--- src/rtl/n64_poll_controller.sv ---
// N64 controller link sequencer: periodic poll command 0x01, 32-bit reply capture, button decode.
// Define N64_STICK_EN to add the analog stick outputs stick_x_o / stick_y_o.
module n64_poll_controller #(
    parameter int CYC_PER_US  = 14,
    parameter int POLL_CYCLES = 233333,
    parameter int TIMEOUT_US  = 8
) (
    input  logic        clk_i,
    input  logic        rst_ni,
    input  logic        n64_i,
    output logic        n64_oe_o,
    output logic [11:0] buttons_o,
    output logic        valid_o,
    output logic        busy_o,
    output logic        err_o
`ifdef N64_STICK_EN
    ,
    output logic [7:0]  stick_x_o,
    output logic [7:0]  stick_y_o
`endif
);
    localparam int T1US    = CYC_PER_US;
    localparam int T2US    = 2 * CYC_PER_US;
    localparam int T3US    = 3 * CYC_PER_US;
    localparam int TO_CYC  = TIMEOUT_US * CYC_PER_US;
    localparam int CNT_MAX = (TO_CYC > T3US) ? TO_CYC : T3US;
    localparam int CW      = $clog2(CNT_MAX + 1);
    localparam int PW      = $clog2(POLL_CYCLES);

    localparam logic [CW-1:0] C1_M1 = CW'(T1US - 1);
    localparam logic [CW-1:0] C2_M1 = CW'(T2US - 1);
    localparam logic [CW-1:0] C3_M1 = CW'(T3US - 1);
    localparam logic [CW-1:0] TO_M1 = CW'(TO_CYC - 1);
    localparam logic [CW-1:0] C_SAT = CW'(CNT_MAX);
    localparam logic [PW-1:0] P_M1  = PW'(POLL_CYCLES - 1);
    localparam logic [7:0]    CMD   = 8'h01;

    localparam logic [2:0] IDLE      = 3'd0;
    localparam logic [2:0] TX_LOW    = 3'd1;
    localparam logic [2:0] TX_HIGH   = 3'd2;
    localparam logic [2:0] RX_WAIT   = 3'd3;
    localparam logic [2:0] RX_SAMPLE = 3'd4;
    localparam logic [2:0] RX_STOP   = 3'd5;

    logic          meta_q, sync_q0, sync_q1;
    logic          fall;
    logic [PW-1:0] poll_q;
    logic          poll_wrap;
    logic [2:0]    state_q;
    logic [CW-1:0] cnt_q, cnt_inc;
    logic [3:0]    tx_idx_q;
    logic [5:0]    rx_cnt_q;
    logic [31:0]   shreg_q;
    logic [11:0]   buttons_q;
    logic          valid_q, err_q;
    logic          cmd_bit;
    logic [CW-1:0] low_m1, high_m1;
    logic          unused_bits;

    always_ff @(posedge clk_i or negedge rst_ni) begin
        if (!rst_ni) begin
            meta_q  <= 1'b1;
            sync_q0 <= 1'b1;
            sync_q1 <= 1'b1;
        end else begin
            meta_q  <= n64_i;
            sync_q0 <= meta_q;
            sync_q1 <= sync_q0;
        end
    end

    assign fall = sync_q1 & ~sync_q0;

    assign poll_wrap = (poll_q == P_M1);

    always_ff @(posedge clk_i or negedge rst_ni) begin
        if (!rst_ni) poll_q <= '0;
        else         poll_q <= poll_wrap ? '0 : poll_q + 1'b1;
    end

    // Index 8 is the console stop bit, which is timed like a '1' low phase.
    assign cmd_bit = tx_idx_q[3] ? 1'b1 : CMD[~tx_idx_q[2:0]];
    assign low_m1  = cmd_bit ? C1_M1 : C3_M1;
    assign high_m1 = cmd_bit ? C3_M1 : C1_M1;
    assign cnt_inc = (cnt_q == C_SAT) ? cnt_q : cnt_q + 1'b1;

`ifdef N64_STICK_EN
    logic [7:0] stick_x_q, stick_y_q;
`endif

    always_ff @(posedge clk_i or negedge rst_ni) begin
        if (!rst_ni) begin
            state_q   <= IDLE;
            cnt_q     <= '0;
            tx_idx_q  <= '0;
            rx_cnt_q  <= '0;
            shreg_q   <= '0;
            buttons_q <= '0;
            valid_q   <= 1'b0;
            err_q     <= 1'b0;
`ifdef N64_STICK_EN
            stick_x_q <= '0;
            stick_y_q <= '0;
`endif
        end else begin
            valid_q <= 1'b0;
            case (state_q)
                IDLE: begin
                    if (poll_wrap) begin
                        state_q  <= TX_LOW;
                        cnt_q    <= '0;
                        tx_idx_q <= '0;
                    end
                end
                TX_LOW: begin
                    if (cnt_q == low_m1) begin
                        cnt_q    <= '0;
                        rx_cnt_q <= '0;
                        state_q  <= tx_idx_q[3] ? RX_WAIT : TX_HIGH;
                    end else begin
                        cnt_q <= cnt_inc;
                    end
                end
                TX_HIGH: begin
                    if (cnt_q == high_m1) begin
                        cnt_q    <= '0;
                        tx_idx_q <= tx_idx_q + 1'b1;
                        state_q  <= TX_LOW;
                    end else begin
                        cnt_q <= cnt_inc;
                    end
                end
                RX_WAIT: begin
                    if (fall) begin
                        cnt_q   <= '0;
                        state_q <= RX_SAMPLE;
                    end else if (cnt_q == TO_M1) begin
                        err_q   <= 1'b1;
                        state_q <= IDLE;
                    end else begin
                        cnt_q <= cnt_inc;
                    end
                end
                RX_SAMPLE: begin
                    if (cnt_q == C2_M1) begin
                        shreg_q  <= {shreg_q[30:0], sync_q0};
                        rx_cnt_q <= rx_cnt_q + 1'b1;
                        cnt_q    <= '0;
                        state_q  <= (rx_cnt_q == 6'd31) ? RX_STOP : RX_WAIT;
                    end else begin
                        cnt_q <= cnt_inc;
                    end
                end
                RX_STOP: begin
                    // Outputs only change here, so a cut-short reply never leaks out.
                    if (sync_q0) begin
                        buttons_q <= {shreg_q[31:24], shreg_q[21:18]};
                        valid_q   <= 1'b1;
                        err_q     <= 1'b0;
                        state_q   <= IDLE;
`ifdef N64_STICK_EN
                        stick_x_q <= shreg_q[15:8];
                        stick_y_q <= shreg_q[7:0];
`endif
                    end else if (cnt_q == TO_M1) begin
                        err_q   <= 1'b1;
                        state_q <= IDLE;
                    end else begin
                        cnt_q <= cnt_inc;
                    end
                end
                default: state_q <= IDLE;
            endcase
        end
    end

`ifdef N64_STICK_EN
    assign stick_x_o   = stick_x_q;
    assign stick_y_o   = stick_y_q;
    assign unused_bits = ^{shreg_q[23:22], shreg_q[17:16]};
`else
    assign unused_bits = ^{shreg_q[23:22], shreg_q[17:0]};
`endif

    assign n64_oe_o  = (state_q == TX_LOW);
    assign busy_o    = (state_q != IDLE);
    assign buttons_o = buttons_q;
    assign valid_o   = valid_q;
    assign err_o     = err_q;

endmodule
--- config.mk ---
export PLATFORM = asap7
export DESIGN_NAME = n64_poll_controller
export DESIGN_NICKNAME = d
export VERILOG_FILES = /design/src/rtl/n64_poll_controller.sv
export SDC_FILE = /design/constraint.sdc
export NUM_CORES = 1
export LEC_CHECK = 0
export BUFFER_PORTS_ARGS = -buffer_cell BUFx2_ASAP7_75t_R
export CAP_MARGIN = 20
export CORE_MARGIN = 1.5
export CORE_UTILIZATION = 43
export CORNER = WC
export CTS_CLUSTER_SIZE = 12
export DETAILED_ROUTE_END_ITERATION = 10
export HOLD_SLACK_MARGIN = 8.0
export PLACE_DENSITY = 0.7
export SLEW_MARGIN = 30
export SYNTH_ARGS = -nofsm -noshare
export SYNTH_HDL_FRONTEND = slang
export SYNTH_SLANG_ARGS = --single-unit
--- constraint.sdc ---
# times in ps, capacitances in fF
create_clock -name clk_i -period 620 [get_ports clk_i]
set_input_delay 93 -clock clk_i [delete_from_list [all_inputs] [get_ports clk_i]]
set_output_delay 93 -clock clk_i [all_outputs]
set_load 5 [all_outputs]
==> metrics.txt, run 1 <==
total power=roughly 0.00016 W; synth top area cells=DFFASRHQNx1 52%, AOI21x1 6.1%, AND2x2 5.4%; fin worst setup slack=about 66 ps; Yosys reg bits=87; Slew headroom=38.3%; most common library cells after synthesis=87 x DFFASRHQNx1, 41 x INVx1, 39 x AND2x2; grt total ovfl=0; CP required=691 ps; RSZ-0062 raised after global routing=no; IR drop worst, VDD=0.875 mV; WP depth=6; I/O Buffers=18; worst skew pair latency=97 ps; Clock Pin Slew Worst Setup and Hold Paths=41 ps; Total GRT Usage=under 10%; Post-CTS Resized=0; Final ANT Viol Nets=0; Die Wd=about 15 µm; vias in the first global route=roughly 3600; Crit Path Category=reg2reg; layout cell share with drive strength beyond 1=about a quarter; DRC errors left=0; critical path cell sequence=OR5x1 > OR5x1 > OR4x1 > OR3x1 > XOR2x2 > AND2x2; # rows=44; overall via count from detail_route=~4000; GPL Wtd Cong=roughly 0.53; largest net degree at the start of global routing=55; power density over cell area=approximately 2200 nW/µm²; RR Startpoint=poll_q[1]$_DFF_PN0_; most frequent CP cell=OR5x1; clock sinks=87; Critical Path Max Stage Delay=about 120 ps; Seq/Total Area, Yosys=52.1%; Pins Over Slew Limit=0; slowest CP cell=DFFASRHQNx1; H-Tree Depth=3; RR Endpoint=poll_q[17]$_DFF_PN0_; Worst setup SP type=register; Avg Cell Area, Syn=roughly 0.15 µm²; Worst setup startpoint=poll_q[1]$_DFF_PN0_; total core area=around 140 µm²; Bufs and invs on worst path=0; vias per cell=roughly 6.4; Mapped Cells=around 420; synth unique cells=33; layout overhead on the synthesized area=13.6%; worst min path class=in2async; final hold vios=0; max-cap violations=0; Non-Filler Instances=about 610; Reg2Reg Setup Slack=between 60 and 70 ps; FMAX=1.81 GHz; YS warnings=1; worst path arrival time=between 600 and 700 ps; CP Capture Type=register; clock root buffer=BUFx4; cell with the most instances after synthesis=DFFASRHQNx1; Critical Path End=poll_q[17]$_DFF_PN0_; CP delay by family, top=simple AND/OR/NAND/NOR gates; Slew @ Worst Pin=197 ps; DR iter-0 viols=130; leakage power=821 nW; Yosys top cell area share=between 50% and 60%; Final setup viols=0; first-pass GRT wire length=~1600 µm; crit path time final=around 550 ps; drt total wl=approximately 960 µm; fin util=between 50% and 60%; Setup Slack @ Placement=between 70 and 80 ps; CP max FO=5; Initial Util=between 40% and 50%; routed wl M3=slightly below 500 µm; n_diodes=0; DR pass1 iterations=4; Avg WL per Cell=~1.6 µm; post-DP HPWL=about 680 µm; top_reg_cell synth=DFFASRHQNx1; Synth Cell Area=between 60 and 70 µm²; Reg2Reg Depth=6; M4 routed WL=between 50 and 60 µm; Setup TNS Final=0 ps; wl on M2=between 300 and 400 µm; cell accounting for the most synthesized area=DFFASRHQNx1; status=complete, no violations; NumNets Final=522; clock buffer count from CTS=9; I/O Pins=19; CTS tree=done; # placed instances=a little under 600; deepest clock path buffer count=2; Die Y=approximately 15 µm; Worst Skew=8.15 ps; Post-synth ARST share=100%; die area=between 200 and 250 µm²; final clock period utilization by the worst path=between 80% and 90%
## per-layer routing
layer	track usage [%]	vias up	share of wire [%]
M4	2.17	15	5.9
M6	0	0	0
M3	10.6	144	51
M7	0	-	0
M1	-	1514	-
M2	12.1	2244	42
M5	1.20	0	1.4
## stage by stage
step	instance area (µm²)	hold WS (ps)
after floorplan	67.1	50.2
after global placement	69.9	68.7
after detailed placement	69.9	68.8
after CTS	71.9	12.9
after global routing	72.0	24.6
final	72.0	25.6
## cells in the final DEF (no fill, tap or decap), drive strengths merged
cell / count
AND2: 39
AND3: 18
AND4: 1
AND5: 1
AO21: 17
AO221: 6
AO32: 2
AO33: 1
AOI21: 33
AOI22: 1
BUF: 43
CKINVDC: 1
DFFASRHQN: 87
INV: 46
NAND2: 26
NAND3: 1
NOR2: 15
NOR3: 1
OA21: 17
OA211: 4
OA22: 1
OA31: 1
OAI21: 15
OAI22: 1
OR2: 13
OR3: 19
OR4: 11
OR5: 7
TIEHI: 87
XNOR2: 3
XOR2: 6
## flip-flops by register name (all words and copies together), names as in the netlist, 3 cells and up
| register | flops |
|---|---|
| cnt_q | 7 |
| poll_q | 18 |
| state_q | 3 |
| shreg_q | 32 |
| tx_idx_q | 4 |
| rx_cnt_q | 6 |
| buttons_o | 12 |
## worst min path at each step
stage	startpoint	end	slack [ps]	depth (start not counted)
after global routing	rst_ni	buttons_o[4]$_DFFE_PN0P_	25	1
after global placement	meta_q$_DFF_PN1_	sync_q0$_DFF_PN1_	69	1
after detailed placement	meta_q$_DFF_PN1_	sync_q0$_DFF_PN1_	69	1
after floorplan	rst_ni	meta_q$_DFF_PN1_	50	0
after CTS	n64_i	meta_q$_DFF_PN1_	13	2
final	rst_ni	buttons_o[4]$_DFFE_PN0P_	26	1
## report_power, final
group	total, W	leakage [nW]	switching (W)	internal (W)
Sequential	0.0000725	162	0.000000154	0.0000722
Combinational	0.00000689	631	0.00000567	0.000000582
Clock	0.0000774	27.9	0.0000466	0.0000308
## cell families (layout without fill, tap and decap cells)
logic type / count (synthesis) / count (layout) / share of synthesized area [%]
buffers and inverters: 68 / 90 / 6.05
and+or+nand+nor: 152 / 152 / 21.9
DFF: 87 / 87 / 52.1
AOI/OAI and AO/OA: 99 / 99 / 17.7
xor gates and xnor gates: 9 / 9 / 2.28
other: 1 / 87 / 0.0690
## worst register-to-register path, delay by kind of cell (launching register included)
family,cells,stage delay (ps)
and+or+nand+nor,5,354
DFF,1,123
xor gates and xnor gates,1,53
## area by class of cell
type / instances / area [µm²]
Tie cell: 87 / 3.81
Sequential cell: 87 / 33.0
Clock buffer: 11 / 1.20
Timing Repair Buffer: 32 / 2.38
Fill cell: 713 / 71.7
Multi-Input combinational cell: 260 / 26.5
Tap cell: 88 / 2.57
Inverter: 42 / 1.85
Clock inverter: 5 / 0.685
## timing repair
item                                   CTS  global route
endpoints found under the hold margin    1             1
setup buffers                            0             0
hold buffers                             1             1
Power figures use the tool's default switching activity.
==> inputs of run 2 (changes only) <==
--- a/config.mk
+++ b/config.mk
@@ -7,9 +7,9 @@
 export LEC_CHECK = 0
 export BUFFER_PORTS_ARGS = -buffer_cell BUFx2_ASAP7_75t_R
 export CAP_MARGIN = 20
-export CORE_MARGIN = 1.5
 export CORE_UTILIZATION = 43
 export CORNER = WC
+export CTS_BUF_LIST = BUFx8_ASAP7_75t_R
 export CTS_CLUSTER_SIZE = 12
 export DETAILED_ROUTE_END_ITERATION = 10
 export HOLD_SLACK_MARGIN = 8.0
==> run 2 against run 1 <==
Net effect:
- global-route usage is 0.92 points higher
- count of clock-buffer cells in the layout stayed put
- via count is 0.92% lower
- register-to-register slack hardly changed
- design area is 1.2% higher
- clock power is 23% higher
- critical endpoint unchanged
- highest routed layer unchanged
==> metrics.txt, run 2 (synthesis gave the netlist of run 1 again) <==
status=complete, no violations; Fin Hold WS=15.3 ps (-10.3 ps); DRC errors left=0 (unchanged); fin util=50.6% (+0.58 points); leakage power=842 nW (+2.6%); final hold vios=0 (unchanged); Crit Path Category=reg2reg; P_int=0.000124 W (+19%); Reg2Reg Setup Slack=65 ps (about the same); IR drop worst, VDD=1.13 mV (+29%); Die Wd=14.1 µm (-6.6%); DR iter-0 viols=100 (-23%); worst min path class=in2reg; crit path time final=555 ps (+0.817 ps); FMAX=1.80 GHz (-0.15%); Logic pwr share=4.3% (about the same); fin area=72.8 µm² (+1.2%); H-Tree Depth=3 (unchanged); Slew headroom=50.1% (+12 points); DR pass1 iterations=4 (unchanged); Hold Crit Depth=1; die area=200 µm² (-13%); commonest cells after routing, fill and taps aside=87 x DFFASRHQNx1, 87 x TIEHIx1, 41 x INVx1; first-pass GRT wire length=1630 µm (-0.55%); grt total ovfl=0 (unchanged); worst skew pair latency=78 ps (-19 ps); layout cell share with drive strength beyond 1=25.0% (-0.57 points); vias in the first global route=3616 (-0.60%); Die Y=14.1 µm (-6.6%); layout overhead on the synthesized area=14.9%; Pins Over Slew Limit=0 (unchanged); max reg flops=32 (unchanged); hold_buf cts=0 (-1); n_diodes=0 (unchanged); power density over cell area=2410 nW/µm² (+11%); Sw Pwr=0.0000511 W (-2.5%); clock root buffer=BUFx8; I/O Pins=19 (unchanged); Clock Pin Slew Worst Setup and Hold Paths=27 ps (-14 ps); RR Endpoint=poll_q[17]$_DFF_PN0_; Worst setup SP type=register; final clock period utilization by the worst path=89.4% (+0.13 points); worst path arrival time=604 ps (-21 ps); Worst Skew=5.49 ps (-2.66 ps); Post-CTS Resized=0 (unchanged); NumNets Final=519 (-0.57%); max-cap violations=0 (unchanged); overall via count from detail_route=3881 (-0.92%); CTS tree=done; I/O Buffers=18 (unchanged); deepest clock path buffer count=2 (unchanged); total power=0.000176 W (+12%); # rows=44 (unchanged); Slew @ Worst Pin=160 ps (-37.7 ps); Post-CTS Setup Bufs=0 (unchanged); GPL Wtd Cong=0.524 (-0.27%); Total GRT Usage=6.26% (+0.92 points); Initial Util=44.1% (unchanged); Final setup viols=0 (unchanged); Seq pwr share=41.6% (-4.6 points); hold endpoint=meta_q$_DFF_PN1_; CP required=669 ps (-22 ps); Reg2Reg Depth=6 (unchanged); vias per cell=6.38 (-0.27%); clock buffer count from CTS=9 (unchanged); min-delay src=n64_i; clock share of power=54.1% (+4.7 points); CP max FO=5 (unchanged); Avg WL per Cell=1.56 µm (about the same); Reg with most FFs=shreg_q; post-DP HPWL=668 µm (-1.9%); largest net degree at the start of global routing=61 (+11%); drt total wl=948 µm (-0.73%); CP Capture Type=register; RR Startpoint=poll_q[1]$_DFF_PN0_; Net Sw Frac=29.1% (-4.3 points); Final ANT Viol Nets=0 (unchanged); placed cell areas=69.8 µm² (-0.25%); clock sinks=87 (unchanged); RSZ-0062 raised after global routing=no; Setup TNS Final=0 ps (unchanged); total core area=144 µm² (unchanged)
run 2: layout make-up:
class | instances | area, µm²
tie | 87 | 3.81
multi-input combinational | 260 | 26.5
tap | 88 | 2.57
clock buffer | 11 | 1.92
sequential | 87 | 33.0
inverter | 42 | 1.85
timing repair buffer | 29 | 2.61
clock inverter | 4 | 0.554
fill | 718 | 70.9
run 2: stage by stage:
stage / setup WS (ps) / cells
2_1_floorplan: 55.3 / 502
3_3_place_gp: 78.3 / 591
3_5_place_dp: 71.1 / 591
4_1_cts: 67.6 / 606
5_1_grt: 54.4 / 608
6_report: 65.5 / 608
run 2: routing by layer:
layer | vias to the layer above | wire length [µm] | global-route usage, %
M4 | 14 | 79 | 2.60
M3 | 172 | 488 | 12.8
M2 | 2188 | 367 | 13.7
M1 | 1507 | - | -
M5 | 0 | 13 | 1.53
M7 | - | 0 | 0
M6 | 0 | 0 | 0
run 2: worst max-delay path by stage:
stage,from,endpoint,slack (ps),cells past startpoint
finish,poll_q[1]$_DFF_PN0_,poll_q[17]$_DFF_PN0_,65,6
global route,poll_q[0]$_DFF_PN0_,poll_q[17]$_DFF_PN0_,54,6
CTS,poll_q[0]$_DFF_PN0_,poll_q[17]$_DFF_PN0_,68,6
detailed placement,poll_q[0]$_DFF_PN0_,poll_q[17]$_DFF_PN0_,71,6
global placement,poll_q[1]$_DFF_PN0_,poll_q[17]$_DFF_PN0_,78,6
floorplan,poll_q[1]$_DFF_PN0_,poll_q[17]$_DFF_PN0_,55,7
run 2: critical path, stage by stage (launching register included):
cell and delay [ps]:
DFFASRHQNx1 118, OR5x1 98, OR5x1 83, OR4x1 84
OR3x1 60, XOR2x2 52, AND2x2 28
run 2: power by group through the flow:
| stage | sequential (W) | combinational, W | clock [W] |
|---|---|---|---|
| after floorplan | 0.0000750 | 0.00000371 | 0 |
| after global placement | 0.0000750 | 0.00000655 | 0 |
| after detailed placement | 0.0000750 | 0.00000658 | 0 |
| after CTS | 0.0000731 | 0.00000659 | 0.0000969 |
| after global routing | 0.0000731 | 0.00000821 | 0.000101 |
| final | 0.0000731 | 0.00000755 | 0.0000950 |
==> inputs of run 3 (changes only) <==
--- a/config.mk
+++ b/config.mk
@@ -12,6 +12,7 @@
 export CTS_BUF_LIST = BUFx8_ASAP7_75t_R
 export CTS_CLUSTER_SIZE = 12
 export DETAILED_ROUTE_END_ITERATION = 10
+export GPL_TIMING_DRIVEN = 0
 export HOLD_SLACK_MARGIN = 8.0
 export PLACE_DENSITY = 0.7
 export SLEW_MARGIN = 30
==> run 3 against run 2 <==
Net effect:
- via count rose by 2.2%
- setup slack got worse by 37 ps
- die area did not move
- non-clock buffer count rose by 18
- clock power barely moved
- global-route usage barely moved
- clock skew barely moved
- sequential power barely moved
- largest power group unchanged
==> metrics.txt, run 3 (synthesis gave the netlist of run 1 again) <==
Pins Over Slew Limit=0 (unchanged); final clock period utilization by the worst path=95.5% (+6.0 points); Clock Pin Slew Worst Setup and Hold Paths=26 ps (about the same); Critical Path Max Stage Delay=119 ps (about the same); first-pass GRT wire length=1640 µm (+0.55%); I/O Buffers=18 (unchanged); grt total ovfl=0 (unchanged); power density over cell area=2370 nW/µm² (-1.7%); crit path time final=592 ps (+37.4 ps); Non-Filler Instances=627 (+3.1%); RSZ-0062 raised after global routing=no; RR Startpoint=poll_q[1]$_DFF_PN0_; min-delay src=n64_i; worst skew pair latency=79 ps (about the same); Slew @ Worst Pin=106 ps (-53.2 ps); worst path arrival time=641 ps (+37 ps); CTS tree=done; # placed instances=610 (+3.2%); most frequent CP cell=OR5x1; Initial Util=44.1% (unchanged); worst min path class=in2reg; NumNets Final=537 (+3.5%); CP Capture Type=register; max-cap violations=0 (unchanged); Slew headroom=66.7% (+17 points); clock sinks=87 (unchanged); Setup TNS Final=0 ps (unchanged); slowest CP cell=DFFASRHQNx1; n_diodes=0 (unchanged); commonest cells after routing, fill and taps aside=87 x DFFASRHQNx1, 87 x TIEHIx1, 42 x BUFx2; GPL Wtd Cong=0.538 (+2.8%); IR drop worst, VDD=1.03 mV (-8.3%); Seq. cell area=33.0 µm² (unchanged); CP delay by family, top=simple AND/OR/NAND/NOR gates; Worst setup SP type=register; Die Y=14.1 µm (unchanged); DR pass1 iterations=4 (unchanged); vias in the first global route=3665 (+1.4%); leakage power=882 nW (+4.7%); total core area=144 µm² (unchanged); drt total wl=960 µm (+1.3%); largest net degree at the start of global routing=39 (-36%); deepest clock path buffer count=2 (unchanged); Total GRT Usage=6.29% (+0.030 points); Post-CTS Resized=0 (unchanged); Post-CTS Setup Bufs=0 (unchanged); Worst Skew=5.46 ps (-0.0277 ps); Fin Hold WS=14.5 ps (-0.880 ps); clock buffer count from CTS=9 (unchanged); Crit Path Category=reg2reg; CP max FO=7 (+2); clock root buffer=BUFx8; Multi-input gate area=26.5 µm² (unchanged); DR iter-0 viols=128 (+28%); CP required=669 ps (about the same); status=complete, no violations; H-Tree Depth=3 (unchanged); Final ANT Viol Nets=0 (unchanged); Reg with most FFs=shreg_q; vias per cell=6.33 (-0.86%); critical path cell sequence=OR5x1 > OR5x1 > BUFx3 > OR4x1 > OR3x1 > XOR2x2 > AND2x2; overall via count from detail_route=3968 (+2.2%); post-DP HPWL=694 µm (+3.8%); DRC errors left=0 (unchanged); layout overhead on the synthesized area=16.9%; Final setup viols=0 (unchanged); fill count=695 (-3.2%); max reg flops=32 (unchanged); Avg WL per Cell=1.53 µm (-1.8%); FMAX=1.69 GHz (-6.3%); Die Wd=14.1 µm (unchanged); I/O Pins=19 (unchanged); Bufs and invs on worst path=1 (+1); Worst setup startpoint=poll_q[1]$_DFF_PN0_; # rows=44 (unchanged); final hold vios=0 (unchanged); layout cell share with drive strength beyond 1=27.6% (+2.6 points); die area=200 µm² (unchanged)
## run 3: changes by cell type in the layout (fill, tap and decap cells not counted)
| cell | delta |
|---|---|
| BUFx16f | +1 |
| BUFx2 | +18 |
| BUFx6f | +2 |
| BUFx4 | -1 |
| INVx3 | -1 |
| CKINVDCx5p33 | -1 |
| BUFx8 | -1 |
| INVx4 | +3 |
| BUFx12 | -1 |
| INVx6 | +1 |
| BUFx5 | -1 |
## run 3: repair_timing
action	CTS	global route
setup endpoints to repair	0	0
hold endpoints to repair	12	0
hold buffers	1	0
## run 3: worst register-to-register path, stage delays in order (launching register included)
cell and delay (ps):
DFFASRHQNx1 119, OR5x1 101, OR5x1 78, BUFx3 39
OR4x1 85, OR3x1 61, XOR2x2 53, AND2x2 28
## run 3: stage by stage
step                      util [%]  instance area (µm²)   power, W  worst slack, ps
after floorplan                  -                 67.1  0.0000787             55.3
after global placement        49.4                 71.0  0.0000814             37.0
after detailed placement      49.9                 71.7  0.0000825             28.3
after CTS                     51.5                 74.1   0.000178             26.4
after global routing          51.5                 74.1   0.000182             14.9
final                         51.5                 74.1   0.000176             28.1
## run 3: per-layer routing
layer	track usage, %	wire [µm]
M7	0	0
M2	14.0	380
M6	0	0
M4	2.32	70
M5	1.66	15
M3	12.8	494
## run 3: path summary, 6_finish.rpt
| check | endpoint | slack (ps) | cells past startpoint |
|---|---|---|---|
| min reg2reg | sync_q0$_DFF_PN1_ | 68 | 1 |
| min in group asynchronous | buttons_o[6]$_DFFE_PN0P_ | 29 | 2 |
| max reg2reg | poll_q[17]$_DFF_PN0_ | 28 | 7 |
| max | poll_q[17]$_DFF_PN0_ | 28 | 7 |
| min | meta_q$_DFF_PN1_ | 14 | 1 |
| max in group asynchronous | sync_q0$_DFF_PN1_ | 442 | 4 |
## run 3: report_power, final
| part | total (W) | internal, W | switching [W] | leakage [nW] |
|---|---|---|---|---|
| clock network | 0.0000948 | 0.0000469 | 0.0000479 | 41.8 |
| registers | 0.0000731 | 0.0000728 | 0.000000148 | 162 |
| logic | 0.00000774 | 0.00000130 | 0.00000577 | 678 |
## run 3: layout make-up
cell class                      count  share of cell area (%)
Sequential cell                    87                    44.5
Multi-Input combinational cell    260                    35.8
Tie cell                           87                    5.14
Tap cell                           88                    3.46
Timing Repair Buffer               21                    2.83
Buffer                             26                    2.68
Inverter                           42                    2.50
Clock buffer                       10                    2.36
Clock inverter                      6                   0.728
